File: src/rtl/rs_issue_scheduler.sv
// rs_issue_scheduler
//   Issue-select controller for a reservation station. Each cycle it picks one ready
//   row, starting the search at a round-robin pointer. The picked row is presented to the
//   functional unit over a valid/ready handshake. After the handshake, a one-cycle clear
//   pulse tells the RS to free that row.
// Ports
//   i_clk, i_rst          clock; synchronous active-high reset
//   i_entry_valid         per-row occupancy
//   i_src1_ready          per-row source-1 operand availability
//   i_src2_ready          per-row source-2 operand availability
//   i_flush               squash presentation and issued-row tracking
//   i_issue_ready         FU accepts the presented row this cycle
//   o_issue_valid         a row is being presented
//   o_issue_idx           index of the presented row
//   o_clear_valid         one-cycle pulse: free row o_clear_idx
//   o_clear_idx           index of the row to free
//   o_rr_ptr              round-robin search start index
//   o_stall_cnt           saturating count of presented-but-not-accepted cycles
module rs_issue_scheduler #(
    parameter int unsigned RS_ROW_COUNT = 64,
    parameter int unsigned IDX_W        = $clog2(RS_ROW_COUNT)
) (
    input  logic                    i_clk,
    input  logic                    i_rst,
    input  logic [RS_ROW_COUNT-1:0] i_entry_valid,
    input  logic [RS_ROW_COUNT-1:0] i_src1_ready,
    input  logic [RS_ROW_COUNT-1:0] i_src2_ready,
    input  logic                    i_flush,
    input  logic                    i_issue_ready,
    output logic                    o_issue_valid,
    output logic [IDX_W-1:0]        o_issue_idx,
    output logic                    o_clear_valid,
    output logic [IDX_W-1:0]        o_clear_idx,
    output logic [IDX_W-1:0]        o_rr_ptr,
    output logic [15:0]             o_stall_cnt
);

    typedef enum logic {
        ST_IDLE,
        ST_HOLD
    } state_t;

    localparam logic [IDX_W-1:0] LAST_IDX = IDX_W'(RS_ROW_COUNT - 1);

    state_t                  r_state;
    state_t                  w_state_nxt;
    logic [IDX_W-1:0]        r_issue_idx;
    logic [IDX_W-1:0]        w_issue_idx_nxt;
    logic                    r_clear_valid;
    logic [IDX_W-1:0]        r_clear_idx;
    logic [IDX_W-1:0]        r_rr_ptr;
    logic [15:0]             r_stall_cnt;
    logic [RS_ROW_COUNT-1:0] r_issued_mask;

    logic [RS_ROW_COUNT-1:0] w_eligible;
    logic [RS_ROW_COUNT-1:0] w_hs_mask;
    logic [IDX_W:0]          w_scan_pos;
    logic [IDX_W-1:0]        w_sel_idx;
    logic                    w_sel_found;
    logic                    w_row_live;
    logic                    w_hs;
    logic                    w_stall;

    assign w_row_live = i_entry_valid[r_issue_idx];
    // A handshake on a row that has just left the RS, or one squashed by flush,
    // does not count as an issue: no clear pulse and no pointer advance.
    assign w_hs    = (r_state == ST_HOLD) & i_issue_ready & w_row_live & ~i_flush;
    assign w_stall = (r_state == ST_HOLD) & ~i_issue_ready;

    always_comb begin
        w_eligible = i_entry_valid & i_src1_ready & i_src2_ready & ~r_issued_mask;
        if (r_state == ST_HOLD) begin
            w_eligible[r_issue_idx] = 1'b0;
        end
        w_hs_mask              = '0;
        w_hs_mask[r_issue_idx] = w_hs;
    end

    // The scan runs from the farthest offset down to offset 0. Later hits overwrite
    // earlier ones, so the nearest eligible row at or after r_rr_ptr wins.
    always_comb begin
        w_sel_found = 1'b0;
        w_sel_idx   = '0;
        w_scan_pos  = '0;
        for (int unsigned k = RS_ROW_COUNT; k != 0; k--) begin
            w_scan_pos = {1'b0, r_rr_ptr} + (IDX_W + 1)'(k - 1);
            if (w_scan_pos >= (IDX_W + 1)'(RS_ROW_COUNT)) begin
                w_scan_pos = w_scan_pos - (IDX_W + 1)'(RS_ROW_COUNT);
            end
            if (w_eligible[w_scan_pos[IDX_W-1:0]]) begin
                w_sel_found = 1'b1;
                w_sel_idx   = w_scan_pos[IDX_W-1:0];
            end
        end
    end

    always_comb begin
        w_state_nxt     = r_state;
        w_issue_idx_nxt = r_issue_idx;
        if (i_flush) begin
            w_state_nxt = ST_IDLE;
        end else begin
            case (r_state)
                ST_IDLE: begin
                    if (w_sel_found) begin
                        w_state_nxt     = ST_HOLD;
                        w_issue_idx_nxt = w_sel_idx;
                    end
                end
                ST_HOLD: begin
                    // A completed issue or a vanished row frees the slot. Refill it
                    // at once so back-to-back issue sustains one row per cycle.
                    if (w_hs || !w_row_live) begin
                        if (w_sel_found) begin
                            w_issue_idx_nxt = w_sel_idx;
                        end else begin
                            w_state_nxt = ST_IDLE;
                        end
                    end
                end
                default: w_state_nxt = ST_IDLE;
            endcase
        end
    end

    always_ff @(posedge i_clk) begin
        if (i_rst) begin
            r_state       <= ST_IDLE;
            r_issue_idx   <= '0;
            r_clear_valid <= 1'b0;
            r_clear_idx   <= '0;
            r_rr_ptr      <= '0;
            r_stall_cnt   <= '0;
            r_issued_mask <= '0;
        end else begin
            r_state       <= w_state_nxt;
            r_issue_idx   <= w_issue_idx_nxt;
            r_clear_valid <= w_hs;
            if (w_hs) begin
                r_clear_idx <= r_issue_idx;
                r_rr_ptr    <= (r_issue_idx == LAST_IDX) ? '0 : r_issue_idx + IDX_W'(1);
            end
            if (w_stall && (r_stall_cnt != '1)) begin
                r_stall_cnt <= r_stall_cnt + 16'd1;
            end
            if (i_flush) begin
                r_issued_mask <= '0;
            end else begin
                r_issued_mask <= (r_issued_mask | w_hs_mask) & i_entry_valid;
            end
        end
    end

    assign o_issue_valid = (r_state == ST_HOLD);
    assign o_issue_idx   = r_issue_idx;
    assign o_clear_valid = r_clear_valid;
    assign o_clear_idx   = r_clear_idx;
    assign o_rr_ptr      = r_rr_ptr;
    assign o_stall_cnt   = r_stall_cnt;

endmodule

File: config.mk
export PLATFORM = asap7
export DESIGN_NAME = rs_issue_scheduler
export DESIGN_NICKNAME = d
export VERILOG_FILES = /design/src/rtl/rs_issue_scheduler.sv
export SDC_FILE = /design/constraint.sdc
export NUM_CORES = 1
export LEC_CHECK = 0
export BUFFER_PORTS_ARGS = -buffer_cell BUFx4_ASAP7_75t_R
export CORE_MARGIN = 1.5
export CORE_UTILIZATION = 60
export CORNER = TC
export CTS_BUF_LIST = BUFx16f_ASAP7_75t_R
export CTS_CLUSTER_SIZE = 10
export DETAILED_ROUTE_END_ITERATION = 10
export GPL_TIMING_DRIVEN = 0
export PLACE_DENSITY = 0.93
export SLEW_MARGIN = 15
export SYNTH_ARGS = -nofsm -noshare
export SYNTH_HDL_FRONTEND = slang
export SYNTH_SLANG_ARGS = --single-unit
File: constraint.sdc
# times in ps, capacitances in fF
create_clock -name i_clk -period 1770 [get_ports i_clk]
set_clock_uncertainty 10 [all_clocks]
set_input_delay 177 -clock i_clk [delete_from_list [all_inputs] [get_ports i_clk]]
set_output_delay 177 -clock i_clk [all_outputs]
set_load 5 [all_outputs]
==> flow_summary.html, run 1 <==
<table>
<tr><th>Metric</th><th>Value</th></tr>
<tr><th colspan="2">Finish</th></tr>
<tr><td>Non-filler cells, final</td><td>just over 3000</td></tr>
<tr><td>Proportion of layout cells with a drive suffix above 1</td><td>0.411</td></tr>
<tr><td>P&amp;R area growth vs syn</td><td>11.2%</td></tr>
<tr><td># nets final</td><td>around 3100</td></tr>
<tr><td>Area taken by flip-flops and latches</td><td>29.2 µm²</td></tr>
<tr><td>Footprint of the multi-input gates</td><td>roughly 230 µm²</td></tr>
<tr><td># fillers</td><td>around 2200</td></tr>
<tr><td>Number of antenna diodes</td><td>0</td></tr>
<tr><td>Final core area utilization</td><td>0.675</td></tr>
<tr><th colspan="2">Synth</th></tr>
<tr><td>Share of the synthesized area in the top cell type</td><td>0.103</td></tr>
<tr><td>Post-Syn Instances</td><td>2640</td></tr>
<tr><td>Share of flip-flops with an asynchronous set or reset</td><td>0</td></tr>
<tr><td>Number of storage elements in the synthesis netlist</td><td>100</td></tr>
<tr><td>Largest area contributor in the netlist</td><td>DFFHQNx1</td></tr>
<tr><td>Dominant cells by area after synthesis</td><td>DFFHQNx1 10%, AO21x1 9.3%, OA21x2 7.0%</td></tr>
<tr><td>Post-synthesis average cell area</td><td>~0.11 µm²</td></tr>
<tr><td>Synthesized cell area</td><td>approximately 280 µm²</td></tr>
<tr><td>Fraction of the yosys area taken by sequential cells</td><td>0.103</td></tr>
<tr><td>Ranking of synthesized cells by instance count</td><td>301 x AO21x1, 210 x AND3x1, 209 x NAND2x1</td></tr>
<tr><td>Number of distinct standard cells referenced by the synthesized netlist</td><td>52</td></tr>
<tr><td>Post-synth top flop</td><td>DFFHQNx1</td></tr>
<tr><td>Number of warning messages in the yosys log</td><td>1</td></tr>
<tr><td>Syn Nets</td><td>2836</td></tr>
<tr><td>Most frequently used cell type in the post-synthesis netlist</td><td>AO21x1</td></tr>
<tr><th colspan="2">Floorplanning</th></tr>
<tr><td>Y dimension of the die</td><td>24.8 µm</td></tr>
<tr><td>Std-Cell Rows</td><td>80</td></tr>
<tr><td>Die width</td><td>24.8 µm</td></tr>
<tr><td>Placeable core region</td><td>around 470 µm²</td></tr>
<tr><td>Initial core utilization</td><td>0.607</td></tr>
<tr><td>Die footprint</td><td>about 610 µm²</td></tr>
<tr><td>Boundary Pins</td><td>approximately 230</td></tr>
<tr><th colspan="2">Placement</th></tr>
<tr><td>Placed cell count</td><td>3030</td></tr>
<tr><td>Number of buffers inserted by port buffering</td><td>230</td></tr>
<tr><td>HPWL after detailed placement</td><td>a little over 9 mm</td></tr>
<tr><td>RD Place Congestion</td><td>slightly above 0.8</td></tr>
<tr><th colspan="2">Clock tree</th></tr>
<tr><td>Clock H-tree levels</td><td>3</td></tr>
<tr><td>Count of clock tree sinks</td><td>100</td></tr>
<tr><td>Post-CTS setup buffer count</td><td>0</td></tr>
<tr><td>Inserted Clock Buffers</td><td>9</td></tr>
<tr><td>Cell at the root of the clock tree</td><td>BUFx16f</td></tr>
<tr><td>Register clock-pin slew on the reported worst setup and hold paths</td><td>around 15 ps</td></tr>
<tr><td>Total of cells resized after clock tree synthesis</td><td>0</td></tr>
<tr><td>Clock tree from TritonCTS</td><td>built</td></tr>
<tr><td>Clock Latency Late Sink</td><td>just over 50 ps</td></tr>
<tr><td>Maximum clock insertion buffer count</td><td>2</td></tr>
<tr><td>Hold buffer count at CTS</td><td>0</td></tr>
<tr><th colspan="2">Setup path</th></tr>
<tr><td>Worst path max stage delay</td><td>between 80 and 90 ps</td></tr>
<tr><td>Endpoint required time on the critical path</td><td>1804 ps</td></tr>
<tr><td>R2R Path Start</td><td>o_rr_ptr[0]</td></tr>
<tr><td>FF-to-FF setup slack</td><td>around 700 ps</td></tr>
<tr><td>R2R cell count</td><td>31</td></tr>
<tr><td>Nature of the critical path startpoint</td><td>register</td></tr>
<tr><td>Type of element capturing the critical path</td><td>register</td></tr>
<tr><td>Most common cell on crit path</td><td>OA211x2</td></tr>
<tr><td>Worst Path Arrival</td><td>1100 ps</td></tr>
<tr><td>Worst r2r dst</td><td>o_issue_idx[0]</td></tr>
<tr><td>CP Class</td><td>register to register</td></tr>
<tr><td>Highest fanout seen on the critical path</td><td>10</td></tr>
<tr><td>Cell at the slowest stage of the critical path</td><td>DFFHQNx1</td></tr>
<tr><th colspan="2">GRT</th></tr>
<tr><td>Maximum number of pins on one net before global-route repair</td><td>17</td></tr>
<tr><td>Total routing usage reported by global routing</td><td>0.208</td></tr>
<tr><td>Number of global-route vias before repair</td><td>about 27000</td></tr>
<tr><td>First-pass GRT wire length</td><td>15.9 mm</td></tr>
<tr><td>GR Overflow Total</td><td>0</td></tr>
<tr><th colspan="2">STA</th></tr>
<tr><td>Setup TNS</td><td>0 ps</td></tr>
<tr><td>Number of slew-limit violations in the final report</td><td>0</td></tr>
<tr><td>RSZ-0062 raised after global routing</td><td>no</td></tr>
<tr><td>Final count of hold timing violations</td><td>0</td></tr>
<tr><td>Tightest Pin Transition</td><td>around 120 ps</td></tr>
<tr><td>Headroom to the max-slew limit</td><td>0.639</td></tr>
<tr><td>Final critical path time including I/O delays and setup</td><td>between 1000 and 1500 ps</td></tr>
<tr><td>Part of the cycle the worst path needs</td><td>0.602</td></tr>
<tr><td>Final count of negative-setup-slack endpoints</td><td>0</td></tr>
<tr><td>Max Fclk</td><td>between 900 and 1000 MHz</td></tr>
<tr><th colspan="2">Detailed routing</th></tr>
<tr><td>Post-DRT Antenna Nets</td><td>0</td></tr>
<tr><td>Ratio of routed vias to standard cells</td><td>about 10</td></tr>
<tr><td>Post-detailed-route DRC marker count</td><td>0</td></tr>
<tr><td>Total vias in the final route</td><td>~32000</td></tr>
<tr><td>Number of detailed-routing iterations run before antenna repair</td><td>6</td></tr>
<tr><td>Aggregate routed wire length</td><td>11.3 mm</td></tr>
<tr><td>Routed wirelength normalized by instance count</td><td>approximately 3.7 µm</td></tr>
<tr><td>Number of violations reported at the end of detailed-routing iteration 0</td><td>1106</td></tr>
<tr><th colspan="2">Power and ir drop</th></tr>
<tr><td>Power density normalized to cell area</td><td>1610 nW/µm²</td></tr>
<tr><td>Peak ir drop on the vdd network</td><td>around 1.1 mV</td></tr>
<tr><td>Reported leakage power</td><td>~320 nW</td></tr>
<tr><th colspan="2">Min path</th></tr>
<tr><td>Number of cells on the worst hold path</td><td>1</td></tr>
<tr><td>Class of the tightest hold or removal check</td><td>register to register</td></tr>
<tr><td>Worst min-delay path endpoint</td><td>o_stall_cnt[13]</td></tr>
<tr><td>Worst Min Path Start</td><td>o_stall_cnt[13]</td></tr>
<tr><th colspan="2">Job</th></tr>
<tr><td>Number of max-cap violations</td><td>0</td></tr>
<tr><th colspan="2">Status</th></tr>
<tr><td>Run status</td><td>complete, no violations</td></tr>
</table>
==> cell type report <==
class | count | area share
Multi-Input combinational cell | 2195 | 0.738
Sequential cell | 100 | 0.0922
Timing Repair Buffer | 230 | 0.0742
Buffer | 183 | 0.0461
Inverter | 162 | 0.0230
Tap cell | 160 | 0.0147
Clock buffer | 10 | 0.0101
Clock inverter | 6 | 0.00203
==> state kept, by name, summed over array words and instances, names as in the netlist <==
register and flops:
r_issued_mask 64, o_issue_valid 1, o_stall_cnt 16, o_clear_valid 1, o_clear_idx 6, o_rr_ptr 6
o_issue_idx 6
==> logic make-up after synthesis <==
kind of cell           count (synthesis)  share of synthesized area
AND/OR/NAND/NOR                     1089                      0.356
AO/OA/AOI/OAI                       1035                      0.425
buffers and inverters                345                     0.0769
flip-flops                           100                      0.103
XOR/XNOR                              71                     0.0400
==> worst max-delay path, delay by kind of cell (launching register included) <==
family                 cells  cell delay [ps]
AO/OA/AOI/OAI             19              498
XOR/XNOR                   1               44
buffers and inverters      3              112
flip-flops                 1               86
AND/OR/NAND/NOR            8              293
==> worst max-delay path by stage <==
| stage | to | from |
|---|---|---|
| 4_1_cts | o_issue_idx[0] | i_entry_valid[43] |
| 5_1_grt | o_issue_idx[0] | o_rr_ptr[0] |
| 3_3_place_gp | o_issue_idx[5] | i_src1_ready[1] |
| 3_5_place_dp | o_issue_idx[5] | i_src1_ready[1] |
| 6_report | o_issue_idx[0] | o_rr_ptr[0] |
| 2_1_floorplan | o_issue_idx[5] | i_src1_ready[4] |
==> per-layer routing <==
| layer | track usage | vias up | wire length (µm) |
|---|---|---|---|
| M2 | 0.389 | 15300 | 2560 |
| M7 | 0.00739 | - | 42 |
| M6 | 0.00357 | 17 | 109 |
| M4 | 0.126 | 1078 | 2650 |
| M3 | 0.400 | 4759 | 4920 |
| M1 | - | 10500 | - |
| M5 | 0.103 | 126 | 1040 |
==> report_power, final <==
part,internal (mW),switching (mW)
Combinational,0.179,0.191
Clock,0.0400,0.0285
Sequential,0.0694,0.00101
Total,0.288,0.220
==> cells in the final DEF, fill, tap and decap left out, types with 5 or more instances in the layout <==
cell / count
AND2x2: 160
AND3x1: 210
AND4x1: 75
AND5x1: 56
AO211x2: 17
AO21x1: 301
AO221x1: 53
AO22x1: 23
AO32x1: 9
AO33x2: 54
AOI211x1: 38
AOI21x1: 44
AOI221x1: 8
AOI22x1: 15
BUFx16f: 10
BUFx2: 152
BUFx3: 17
BUFx4: 230
BUFx4f: 5
BUFx6f: 8
DFFHQNx1: 100
INVx1: 157
NAND2x1: 209
NAND3x1: 9
NOR2x1: 64
NOR3x1: 12
OA211x2: 108
OA21x2: 195
OA22x2: 8
OA31x2: 14
OA33x2: 9
OAI21x1: 120
OAI22x1: 8
OR2x2: 94
OR3x1: 129
OR4x1: 46
OR5x1: 14
XNOR2x2: 67
==> stage by stage <==
stage          worst slack (ps)  power, mW  area (µm²)  hold WS [ps]
2_1_floorplan               757      0.370         284          49.3
3_3_place_gp                685      0.425         313          52.9
5_1_grt                     701      0.515         316          59.1
4_1_cts                     727      0.497         316          54.9
3_5_place_dp                684      0.429         313          53.5
6_report                    704      0.509         316          55.4
Note: power is estimated with default switching activity, not from simulation.
==> run 2: changes to the inputs <==
--- a/config.mk
+++ b/config.mk
@@ -7,13 +7,13 @@
 export LEC_CHECK = 0
 export BUFFER_PORTS_ARGS = -buffer_cell BUFx4_ASAP7_75t_R
 export CORE_MARGIN = 1.5
-export CORE_UTILIZATION = 60
+export CORE_UTILIZATION = 56
 export CORNER = TC
 export CTS_BUF_LIST = BUFx16f_ASAP7_75t_R
 export CTS_CLUSTER_SIZE = 10
 export DETAILED_ROUTE_END_ITERATION = 10
 export GPL_TIMING_DRIVEN = 0
-export PLACE_DENSITY = 0.93
+export PLACE_DENSITY = 0.91
 export SLEW_MARGIN = 15
 export SYNTH_ARGS = -nofsm -noshare
 export SYNTH_HDL_FRONTEND = slang
==> constraint.sdc (replaced) <==
# times in ps, capacitances in fF
create_clock -name i_clk -period 850 [get_ports i_clk]
set_clock_uncertainty 10 [all_clocks]
set_input_delay 85 -clock i_clk [delete_from_list [all_inputs] [get_ports i_clk]]
set_output_delay 85 -clock i_clk [all_outputs]
set_load 5 [all_outputs]
==> flow_summary.html, run 2 (synthesized netlist as in run 1, its figures left out) <==
<table>
<tr><th>Metric</th><th>Value</th></tr>
<tr><th colspan="2">Job</th></tr>
<tr><td>Number of max-cap violations</td><td>0 (unchanged)</td></tr>
<tr><th colspan="2">Floorplanning</th></tr>
<tr><td>Die footprint</td><td>652 µm² (+6.3%)</td></tr>
<tr><td>Initial core utilization</td><td>0.564 (-0.0430)</td></tr>
<tr><td>Std-Cell Rows</td><td>83 (+3.8%)</td></tr>
<tr><td>Die width</td><td>25.5 µm (+3.1%)</td></tr>
<tr><td>Boundary Pins</td><td>232 (unchanged)</td></tr>
<tr><td>Y dimension of the die</td><td>25.5 µm (+3.1%)</td></tr>
<tr><td>Placeable core region</td><td>505 µm² (+7.6%)</td></tr>
<tr><th colspan="2">STA</th></tr>
<tr><td>Final count of negative-setup-slack endpoints</td><td>6 (+6)</td></tr>
<tr><td>Minimum hold slack</td><td>49.5 ps (-5.92 ps)</td></tr>
<tr><td>Slack of the critical path</td><td>-153 ps (-857 ps)</td></tr>
<tr><td>Max Fclk</td><td>997 MHz (+6.3%)</td></tr>
<tr><td>Final count of hold timing violations</td><td>0 (unchanged)</td></tr>
<tr><td>Final critical path time including I/O delays and setup</td><td>1003 ps (-63.0 ps)</td></tr>
<tr><td>Tightest Pin Transition</td><td>116 ps (+0.797 ps)</td></tr>
<tr><td>Headroom to the max-slew limit</td><td>0.637 (-0.00249)</td></tr>
<tr><td>Number of slew-limit violations in the final report</td><td>0 (unchanged)</td></tr>
<tr><td>RSZ-0062 raised after global routing</td><td>yes</td></tr>
<tr><td>Part of the cycle the worst path needs</td><td>1.18 (+0.577)</td></tr>
<tr><th colspan="2">Finish</th></tr>
<tr><td>Max reg flops</td><td>64 (unchanged)</td></tr>
<tr><td># nets final</td><td>3146 (+2.2%)</td></tr>
<tr><td>Top library cells by usage in the layout, fill and taps aside</td><td>293 x AO21x1, 230 x BUFx4, 206 x AND3x1</td></tr>
<tr><td>Area taken by flip-flops and latches</td><td>29.2 µm² (+0.20%)</td></tr>
<tr><td>Proportion of layout cells with a drive suffix above 1</td><td>0.443 (+0.0320)</td></tr>
<tr><td># fillers</td><td>2285 (+3.0%)</td></tr>
<tr><td>Number of antenna diodes</td><td>0 (unchanged)</td></tr>
<tr><td>Most frequent standard cell in the layout excluding fill and tap cells</td><td>AO21x1</td></tr>
<tr><td>P&amp;R area growth vs syn</td><td>15.8%</td></tr>
<tr><td>Footprint of the multi-input gates</td><td>237 µm² (+1.5%)</td></tr>
<tr><td>Non-filler cells, final</td><td>3121 (+2.5%)</td></tr>
<tr><td>Register containing the most flip-flops in the final layout</td><td>r_issued_mask</td></tr>
<tr><th colspan="2">Power and ir drop</th></tr>
<tr><td>Reported leakage power</td><td>350 nW (+8.0%)</td></tr>
<tr><td>Peak ir drop on the vdd network</td><td>1.57 mV (+44%)</td></tr>
<tr><td>Switching share of power</td><td>0.432 (-0.000745)</td></tr>
<tr><td>Internal Power</td><td>619 µW (+110%)</td></tr>
<tr><td>Sequential share of power</td><td>0.135 (-0.003)</td></tr>
<tr><td>Fraction of power consumed by the clock network</td><td>0.134 (about the same)</td></tr>
<tr><td>Logic pwr share</td><td>0.732 (+0.005)</td></tr>
<tr><td>Power density normalized to cell area</td><td>3310 nW/µm² (+110%)</td></tr>
<tr><td>Switching power total</td><td>471 µW (+110%)</td></tr>
<tr><th colspan="2">Setup path</th></tr>
<tr><td>Endpoint required time on the critical path</td><td>887 ps (-918 ps)</td></tr>
<tr><td>R2R Path Start</td><td>o_issue_idx[0]</td></tr>
<tr><td>Worst path bufs/invs</td><td>2 (-1)</td></tr>
<tr><td>Nature of the critical path startpoint</td><td>register</td></tr>
<tr><td>Worst Path Arrival</td><td>1039 ps (-61 ps)</td></tr>
<tr><td>Crit-path leading delay family</td><td>compound AO/OA/AOI/OAI gates</td></tr>
<tr><td>Worst r2r dst</td><td>o_issue_idx[5]</td></tr>
<tr><td>Worst path max stage delay</td><td>74 ps (-12 ps)</td></tr>
<tr><td>CP Class</td><td>register to register</td></tr>
<tr><td>Type of element capturing the critical path</td><td>register</td></tr>
<tr><td>Most common cell on crit path</td><td>OA211x2</td></tr>
<tr><td>Critical Path Source</td><td>o_issue_idx[0]</td></tr>
<tr><td>Highest fanout seen on the critical path</td><td>7 (-3)</td></tr>
<tr><td>R2R cell count</td><td>31 (unchanged)</td></tr>
<tr><td>FF-to-FF setup slack</td><td>-153 ps (-857 ps)</td></tr>
<tr><td>Cell at the slowest stage of the critical path</td><td>DFFHQNx2</td></tr>
<tr><td>Critical Path Stages</td><td>31 (unchanged)</td></tr>
<tr><th colspan="2">Status</th></tr>
<tr><td>Run status</td><td>complete, but fails checks</td></tr>
<tr><td>Failing checks</td><td>negative setup slack</td></tr>
<tr><th colspan="2">Placement</th></tr>
<tr><td>Number of buffers inserted by port buffering</td><td>230 (unchanged)</td></tr>
<tr><td>RD Place Congestion</td><td>0.776 (-5.4%)</td></tr>
<tr><td>HPWL after detailed placement</td><td>9.42 mm (+1.3%)</td></tr>
<tr><td>Placed cell count</td><td>3036 (+0.20%)</td></tr>
<tr><th colspan="2">Clock tree</th></tr>
<tr><td>Clock Latency Late Sink</td><td>51 ps (about the same)</td></tr>
<tr><td>Hold buffer count at CTS</td><td>0 (unchanged)</td></tr>
<tr><td>Count of clock tree sinks</td><td>100 (unchanged)</td></tr>
<tr><td>Inserted Clock Buffers</td><td>9 (unchanged)</td></tr>
<tr><td>Cell at the root of the clock tree</td><td>BUFx16f</td></tr>
<tr><td>Register clock-pin slew on the reported worst setup and hold paths</td><td>14 ps (-2 ps)</td></tr>
<tr><td>Clock tree from TritonCTS</td><td>built</td></tr>
<tr><td>Maximum clock insertion buffer count</td><td>2 (unchanged)</td></tr>
<tr><td>Clock H-tree levels</td><td>3 (unchanged)</td></tr>
<tr><th colspan="2">Detailed routing</th></tr>
<tr><td>WL M3</td><td>5.11 mm (+3.8%)</td></tr>
<tr><td>Post-route M2 wirelength</td><td>2.72 mm (+6.0%)</td></tr>
<tr><td>M4 Wirelength</td><td>2.72 mm (+2.5%)</td></tr>
<tr><td>Aggregate routed wire length</td><td>11.8 mm (+4.2%)</td></tr>
<tr><td>Post-DRT Antenna Nets</td><td>0 (unchanged)</td></tr>
<tr><td>Total vias in the final route</td><td>32500 (+2.0%)</td></tr>
<tr><td>Number of violations reported at the end of detailed-routing iteration 0</td><td>1208 (+9.2%)</td></tr>
<tr><td>Post-detailed-route DRC marker count</td><td>0 (unchanged)</td></tr>
<tr><td>Routed wirelength normalized by instance count</td><td>3.78 µm (+1.7%)</td></tr>
<tr><td>Number of detailed-routing iterations run before antenna repair</td><td>5 (-1)</td></tr>
<tr><td>Ratio of routed vias to standard cells</td><td>10.4 (-0.43%)</td></tr>
<tr><th colspan="2">Min path</th></tr>
<tr><td>Worst min-delay path endpoint</td><td>r_issued_mask[42]</td></tr>
<tr><td>Worst Min Path Start</td><td>i_entry_valid[42]</td></tr>
<tr><td>Class of the tightest hold or removal check</td><td>input pin to register</td></tr>
<tr><td>Number of cells on the worst hold path</td><td>2 (+1)</td></tr>
<tr><th colspan="2">GRT</th></tr>
<tr><td>Number of global-route vias before repair</td><td>28000 (+3.2%)</td></tr>
<tr><td>First-pass GRT wire length</td><td>16.5 mm (+4.1%)</td></tr>
<tr><td>Most heavily used metal layer in global routing</td><td>M3</td></tr>
<tr><td>M4 Usage GRT</td><td>0.121 (-0.00582)</td></tr>
<tr><td>Global Route M3 Usage</td><td>0.394 (-0.00634)</td></tr>
<tr><td>GR Layer Usage M2</td><td>0.391 (+0.00143)</td></tr>
<tr><td>Total routing usage reported by global routing</td><td>0.206 (-0.00191)</td></tr>
<tr><td>GR Overflow Total</td><td>0 (unchanged)</td></tr>
<tr><td>Maximum number of pins on one net before global-route repair</td><td>18 (+1)</td></tr>
</table>
[run 2: cell count changes in the layout (fill, tap and decap cells not counted), sizes merged]
cell,previous run,this run
BUF,423,492
[run 2: worst max-delay path by stage]
stage / endpoint / slack (ps)
final: o_issue_idx[5] / -153
after global routing: o_issue_idx[0] / -147
after CTS: o_issue_idx[5] / -126
after detailed placement: o_issue_idx[0] / -187
after global placement: o_issue_idx[0] / -186
after floorplan: o_issue_idx[5] / -77
[run 2: power by group through the flow]
stage / clock network, mW / registers [mW] / logic (mW)
floorplan: 0 / 0.150 / 0.621
global placement: 0 / 0.150 / 0.736
detailed placement: 0 / 0.151 / 0.746
CTS: 0.144 / 0.147 / 0.770
global route: 0.148 / 0.147 / 0.809
finish: 0.146 / 0.147 / 0.798
[run 2: per-layer routing]
| layer | share of wire | vias up |
|---|---|---|
| M1 | - | 10600 |
| M2 | 0.23 | 15600 |
| M6 | 0.0097 | 16 |
| M4 | 0.23 | 1180 |
| M7 | 0.0042 | - |
| M3 | 0.43 | 4868 |
| M5 | 0.093 | 121 |
[run 2: stage by stage]
step / utilization / total power, mW / setup slack, ps / instance area [µm²] / TNS (ps)
6_report: 0.653 / 1.09 / -153 / 329 / -768
5_1_grt: 0.653 / 1.10 / -147 / 329 / -804
4_1_cts: 0.650 / 1.06 / -126 / 328 / -595
3_5_place_dp: 0.622 / 0.896 / -187 / 314 / -854
3_3_place_gp: 0.622 / 0.887 / -186 / 314 / -840
2_1_floorplan: - / 0.771 / -77.0 / 285 / -204
[run 2: layout make-up]
| type | instances | area share |
|---|---|---|
| repair buffers | 302 | 0.0922 |
| plain buffers | 180 | 0.0508 |
| multi-input cells | 2195 | 0.719 |
| clock inverters | 6 | 0.00221 |
| well taps | 166 | 0.0147 |
| flip-flops and latches | 100 | 0.0887 |
| inverters | 162 | 0.0223 |
| clock buffers | 10 | 0.00974 |
[run 2: repair_timing]
action	in CTS	in global routing
hold endpoints to repair	0	0
pin swaps	66	22
gates resized for setup	104	23
setup endpoints to repair	6	6
setup buffers	61	10
gates cloned	2	0
==> run 3: changes to the inputs <==
--- a/config.mk
+++ b/config.mk
@@ -6,6 +6,7 @@
 export NUM_CORES = 1
 export LEC_CHECK = 0
 export BUFFER_PORTS_ARGS = -buffer_cell BUFx4_ASAP7_75t_R
+export CORE_ASPECT_RATIO = 0.5
 export CORE_MARGIN = 1.5
 export CORE_UTILIZATION = 56
 export CORNER = TC
==> flow_summary.html, run 3 (synthesized netlist as in run 1, its figures left out) <==
<table>
<tr><th>Metric</th><th>Value</th></tr>
<tr><th colspan="2">Finish</th></tr>
<tr><td>P&amp;R area growth vs syn</td><td>14.9%</td></tr>
<tr><td>Most frequent standard cell in the layout excluding fill and tap cells</td><td>AO21x1</td></tr>
<tr><td>Proportion of layout cells with a drive suffix above 1</td><td>0.445 (+0.00226)</td></tr>
<tr><td>Register containing the most flip-flops in the final layout</td><td>r_issued_mask</td></tr>
<tr><td># nets final</td><td>3140 (-0.19%)</td></tr>
<tr><td>Number of antenna diodes</td><td>0 (unchanged)</td></tr>
<tr><td>Max reg flops</td><td>64 (unchanged)</td></tr>
<tr><td>Final instance area</td><td>327 µm² (-0.84%)</td></tr>
<tr><td>Top library cells by usage in the layout, fill and taps aside</td><td>285 x AO21x1, 230 x BUFx4, 205 x AND3x1</td></tr>
<tr><th colspan="2">STA</th></tr>
<tr><td>Minimum hold slack</td><td>43.1 ps (-6.41 ps)</td></tr>
<tr><td>RSZ-0062 raised after global routing</td><td>yes</td></tr>
<tr><td>Slack of the critical path</td><td>-153 ps (-0.527 ps)</td></tr>
<tr><td>Tightest Pin Transition</td><td>129 ps (+13.1 ps)</td></tr>
<tr><td>Final count of hold timing violations</td><td>0 (unchanged)</td></tr>
<tr><td>Part of the cycle the worst path needs</td><td>1.18 (about the same)</td></tr>
<tr><td>Number of slew-limit violations in the final report</td><td>0 (unchanged)</td></tr>
<tr><td>Max Fclk</td><td>997 MHz (about the same)</td></tr>
<tr><td>Headroom to the max-slew limit</td><td>0.596 (-0.0411)</td></tr>
<tr><td>Final critical path time including I/O delays and setup</td><td>1003 ps (+0.527 ps)</td></tr>
<tr><td>Final count of negative-setup-slack endpoints</td><td>6 (unchanged)</td></tr>
<tr><td>Setup TNS</td><td>-726 ps (+42.0 ps)</td></tr>
<tr><th colspan="2">Setup path</th></tr>
<tr><td>Endpoint required time on the critical path</td><td>889 ps (+2 ps)</td></tr>
<tr><td>Worst path max stage delay</td><td>59 ps (-15 ps)</td></tr>
<tr><td>Type of element capturing the critical path</td><td>register</td></tr>
<tr><td>Cell at the slowest stage of the critical path</td><td>DFFHQNx1</td></tr>
<tr><td>Most common cell on crit path</td><td>OA211x2</td></tr>
<tr><td>Worst path bufs/invs</td><td>3 (+1)</td></tr>
<tr><td>Highest fanout seen on the critical path</td><td>10 (+3)</td></tr>
<tr><td>CP Class</td><td>register to register</td></tr>
<tr><td>Nature of the critical path startpoint</td><td>register</td></tr>
<tr><td>Crit-path leading delay family</td><td>compound AO/OA/AOI/OAI gates</td></tr>
<tr><td>Worst Path Arrival</td><td>1042 ps (+3 ps)</td></tr>
<tr><th colspan="2">Clock tree</th></tr>
<tr><td>Clock tree from TritonCTS</td><td>built</td></tr>
<tr><td>Inserted Clock Buffers</td><td>9 (unchanged)</td></tr>
<tr><td>Clock H-tree levels</td><td>3 (unchanged)</td></tr>
<tr><td>Count of clock tree sinks</td><td>100 (unchanged)</td></tr>
<tr><td>Register clock-pin slew on the reported worst setup and hold paths</td><td>18 ps (+5 ps)</td></tr>
<tr><td>Cell at the root of the clock tree</td><td>BUFx16f</td></tr>
<tr><td>Maximum clock insertion buffer count</td><td>2 (unchanged)</td></tr>
<tr><td>Clock Latency Late Sink</td><td>53 ps (+2 ps)</td></tr>
<tr><th colspan="2">Floorplanning</th></tr>
<tr><td>Die width</td><td>34.9 µm (+37%)</td></tr>
<tr><td>Std-Cell Rows</td><td>58 (-30%)</td></tr>
<tr><td>Y dimension of the die</td><td>18.9 µm (-26%)</td></tr>
<tr><td>Initial core utilization</td><td>0.571 (+0.00741)</td></tr>
<tr><td>Placeable core region</td><td>498 µm² (-1.3%)</td></tr>
<tr><td>Boundary Pins</td><td>232 (unchanged)</td></tr>
<tr><td>Die footprint</td><td>660 µm² (+1.3%)</td></tr>
<tr><th colspan="2">GRT</th></tr>
<tr><td>Maximum number of pins on one net before global-route repair</td><td>20 (+2)</td></tr>
<tr><td>GR Overflow Total</td><td>0 (unchanged)</td></tr>
<tr><td>Number of global-route vias before repair</td><td>27200 (-2.8%)</td></tr>
<tr><td>First-pass GRT wire length</td><td>16.3 mm (-1.1%)</td></tr>
<tr><td>Total routing usage reported by global routing</td><td>0.200 (-0.00660)</td></tr>
<tr><th colspan="2">Power and ir drop</th></tr>
<tr><td>Power density normalized to cell area</td><td>3360 nW/µm² (+1.3%)</td></tr>
<tr><td>Peak ir drop on the vdd network</td><td>1.74 mV (+11%)</td></tr>
<tr><td>Reported leakage power</td><td>346 nW (-1.1%)</td></tr>
<tr><th colspan="2">Placement</th></tr>
<tr><td>Number of buffers inserted by port buffering</td><td>230 (unchanged)</td></tr>
<tr><td>RD Place Congestion</td><td>0.786 (+1.3%)</td></tr>
<tr><td>HPWL after detailed placement</td><td>9.47 mm (+0.50%)</td></tr>
<tr><td>Post-detailed-placement cell area</td><td>313 µm² (-0.19%)</td></tr>
<tr><td>Worst slack at placement</td><td>-182 ps (+4.99 ps)</td></tr>
<tr><th colspan="2">Status</th></tr>
<tr><td>Run status</td><td>complete, but fails checks</td></tr>
<tr><td>Failing checks</td><td>negative setup slack</td></tr>
<tr><th colspan="2">Job</th></tr>
<tr><td>Number of max-cap violations</td><td>0 (unchanged)</td></tr>
<tr><th colspan="2">Detailed routing</th></tr>
<tr><td>Ratio of routed vias to standard cells</td><td>10.5 (+0.70%)</td></tr>
<tr><td>Number of detailed-routing iterations run before antenna repair</td><td>5 (unchanged)</td></tr>
<tr><td>Aggregate routed wire length</td><td>11.9 mm (+0.68%)</td></tr>
<tr><td>Post-DRT Antenna Nets</td><td>0 (unchanged)</td></tr>
<tr><td>Post-detailed-route DRC marker count</td><td>0 (unchanged)</td></tr>
<tr><td>Total vias in the final route</td><td>32400 (-0.14%)</td></tr>
<tr><td>Number of violations reported at the end of detailed-routing iteration 0</td><td>1257 (+4.1%)</td></tr>
<tr><td>Routed wirelength normalized by instance count</td><td>3.84 µm (+1.5%)</td></tr>
<tr><th colspan="2">Min path</th></tr>
<tr><td>Class of the tightest hold or removal check</td><td>input pin to register</td></tr>
</table>
run 3: changes by cell type in the layout (fill, tap and decap cells not counted), sizes merged:
cell     before  now
INV         167  166
CKINVDC       1    3
BUF         492  485
run 3: stage by stage:
step / util / power (mW) / cells
2_1_floorplan: - / 0.771 / 2640
3_3_place_gp: 0.629 / 0.888 / 3016
3_5_place_dp: 0.629 / 0.895 / 3016
4_1_cts: 0.648 / 1.06 / 3069
5_1_grt: 0.656 / 1.11 / 3095
6_report: 0.656 / 1.10 / 3095
run 3: cell type report:
cell class / count / area [µm²]
Multi-Input combinational cell: 2195 / 235
Fill cell: 2290 / 171
Timing Repair Buffer: 298 / 30.3
Sequential cell: 100 / 29.2
Buffer: 178 / 15.8
Inverter: 162 / 7.35
Tap cell: 146 / 4.26
Clock buffer: 9 / 2.89
Clock inverter: 7 / 1.40
run 3: final timing paths:
kind         slack (ps)  depth (start not counted)                end               from
max                -153                         31     o_issue_idx[5]     o_issue_idx[4]
min                  43                          2  r_issued_mask[46]  i_entry_valid[46]
max reg2reg        -153                         31     o_issue_idx[5]     o_issue_idx[4]
min reg2reg          53                          1    o_stall_cnt[13]    o_stall_cnt[13]
run 3: worst reg2reg max path, delay by kind of cell, from the launching register on:
family                 cells  stage delay, ps
flip-flops                 1              59
AO/OA/AOI/OAI             24             731
AND/OR/NAND/NOR            4             115
buffers and inverters      3              84
run 3: repair_timing:
item                                   4_1_cts  5_1_grt
setup endpoints to repair                    6        6
setup buffers                               39       31
cloned                                       0        0
pin swaps                                   50       75
hold buffers                                 0        0
endpoints found under the hold margin        0        0
resized for setup                           70       44
run 3: where the power goes:
group	internal [mW]	switching, mW	leakage (nW)
logic	0.395	0.408	318
registers	0.144	0.00184	22.1
clock network	0.0789	0.0682	5.64
total	0.618	0.478	346
run 3: metal layers:
layer,global-route usage,vias up,routed length [µm]
M1,-,10600,-
M2,0.383,15500,2710
M3,0.372,4882,5000
M4,0.138,1209,2960
M5,0.0851,207,994
M6,0.00564,28,187
M7,0.00400,-,35
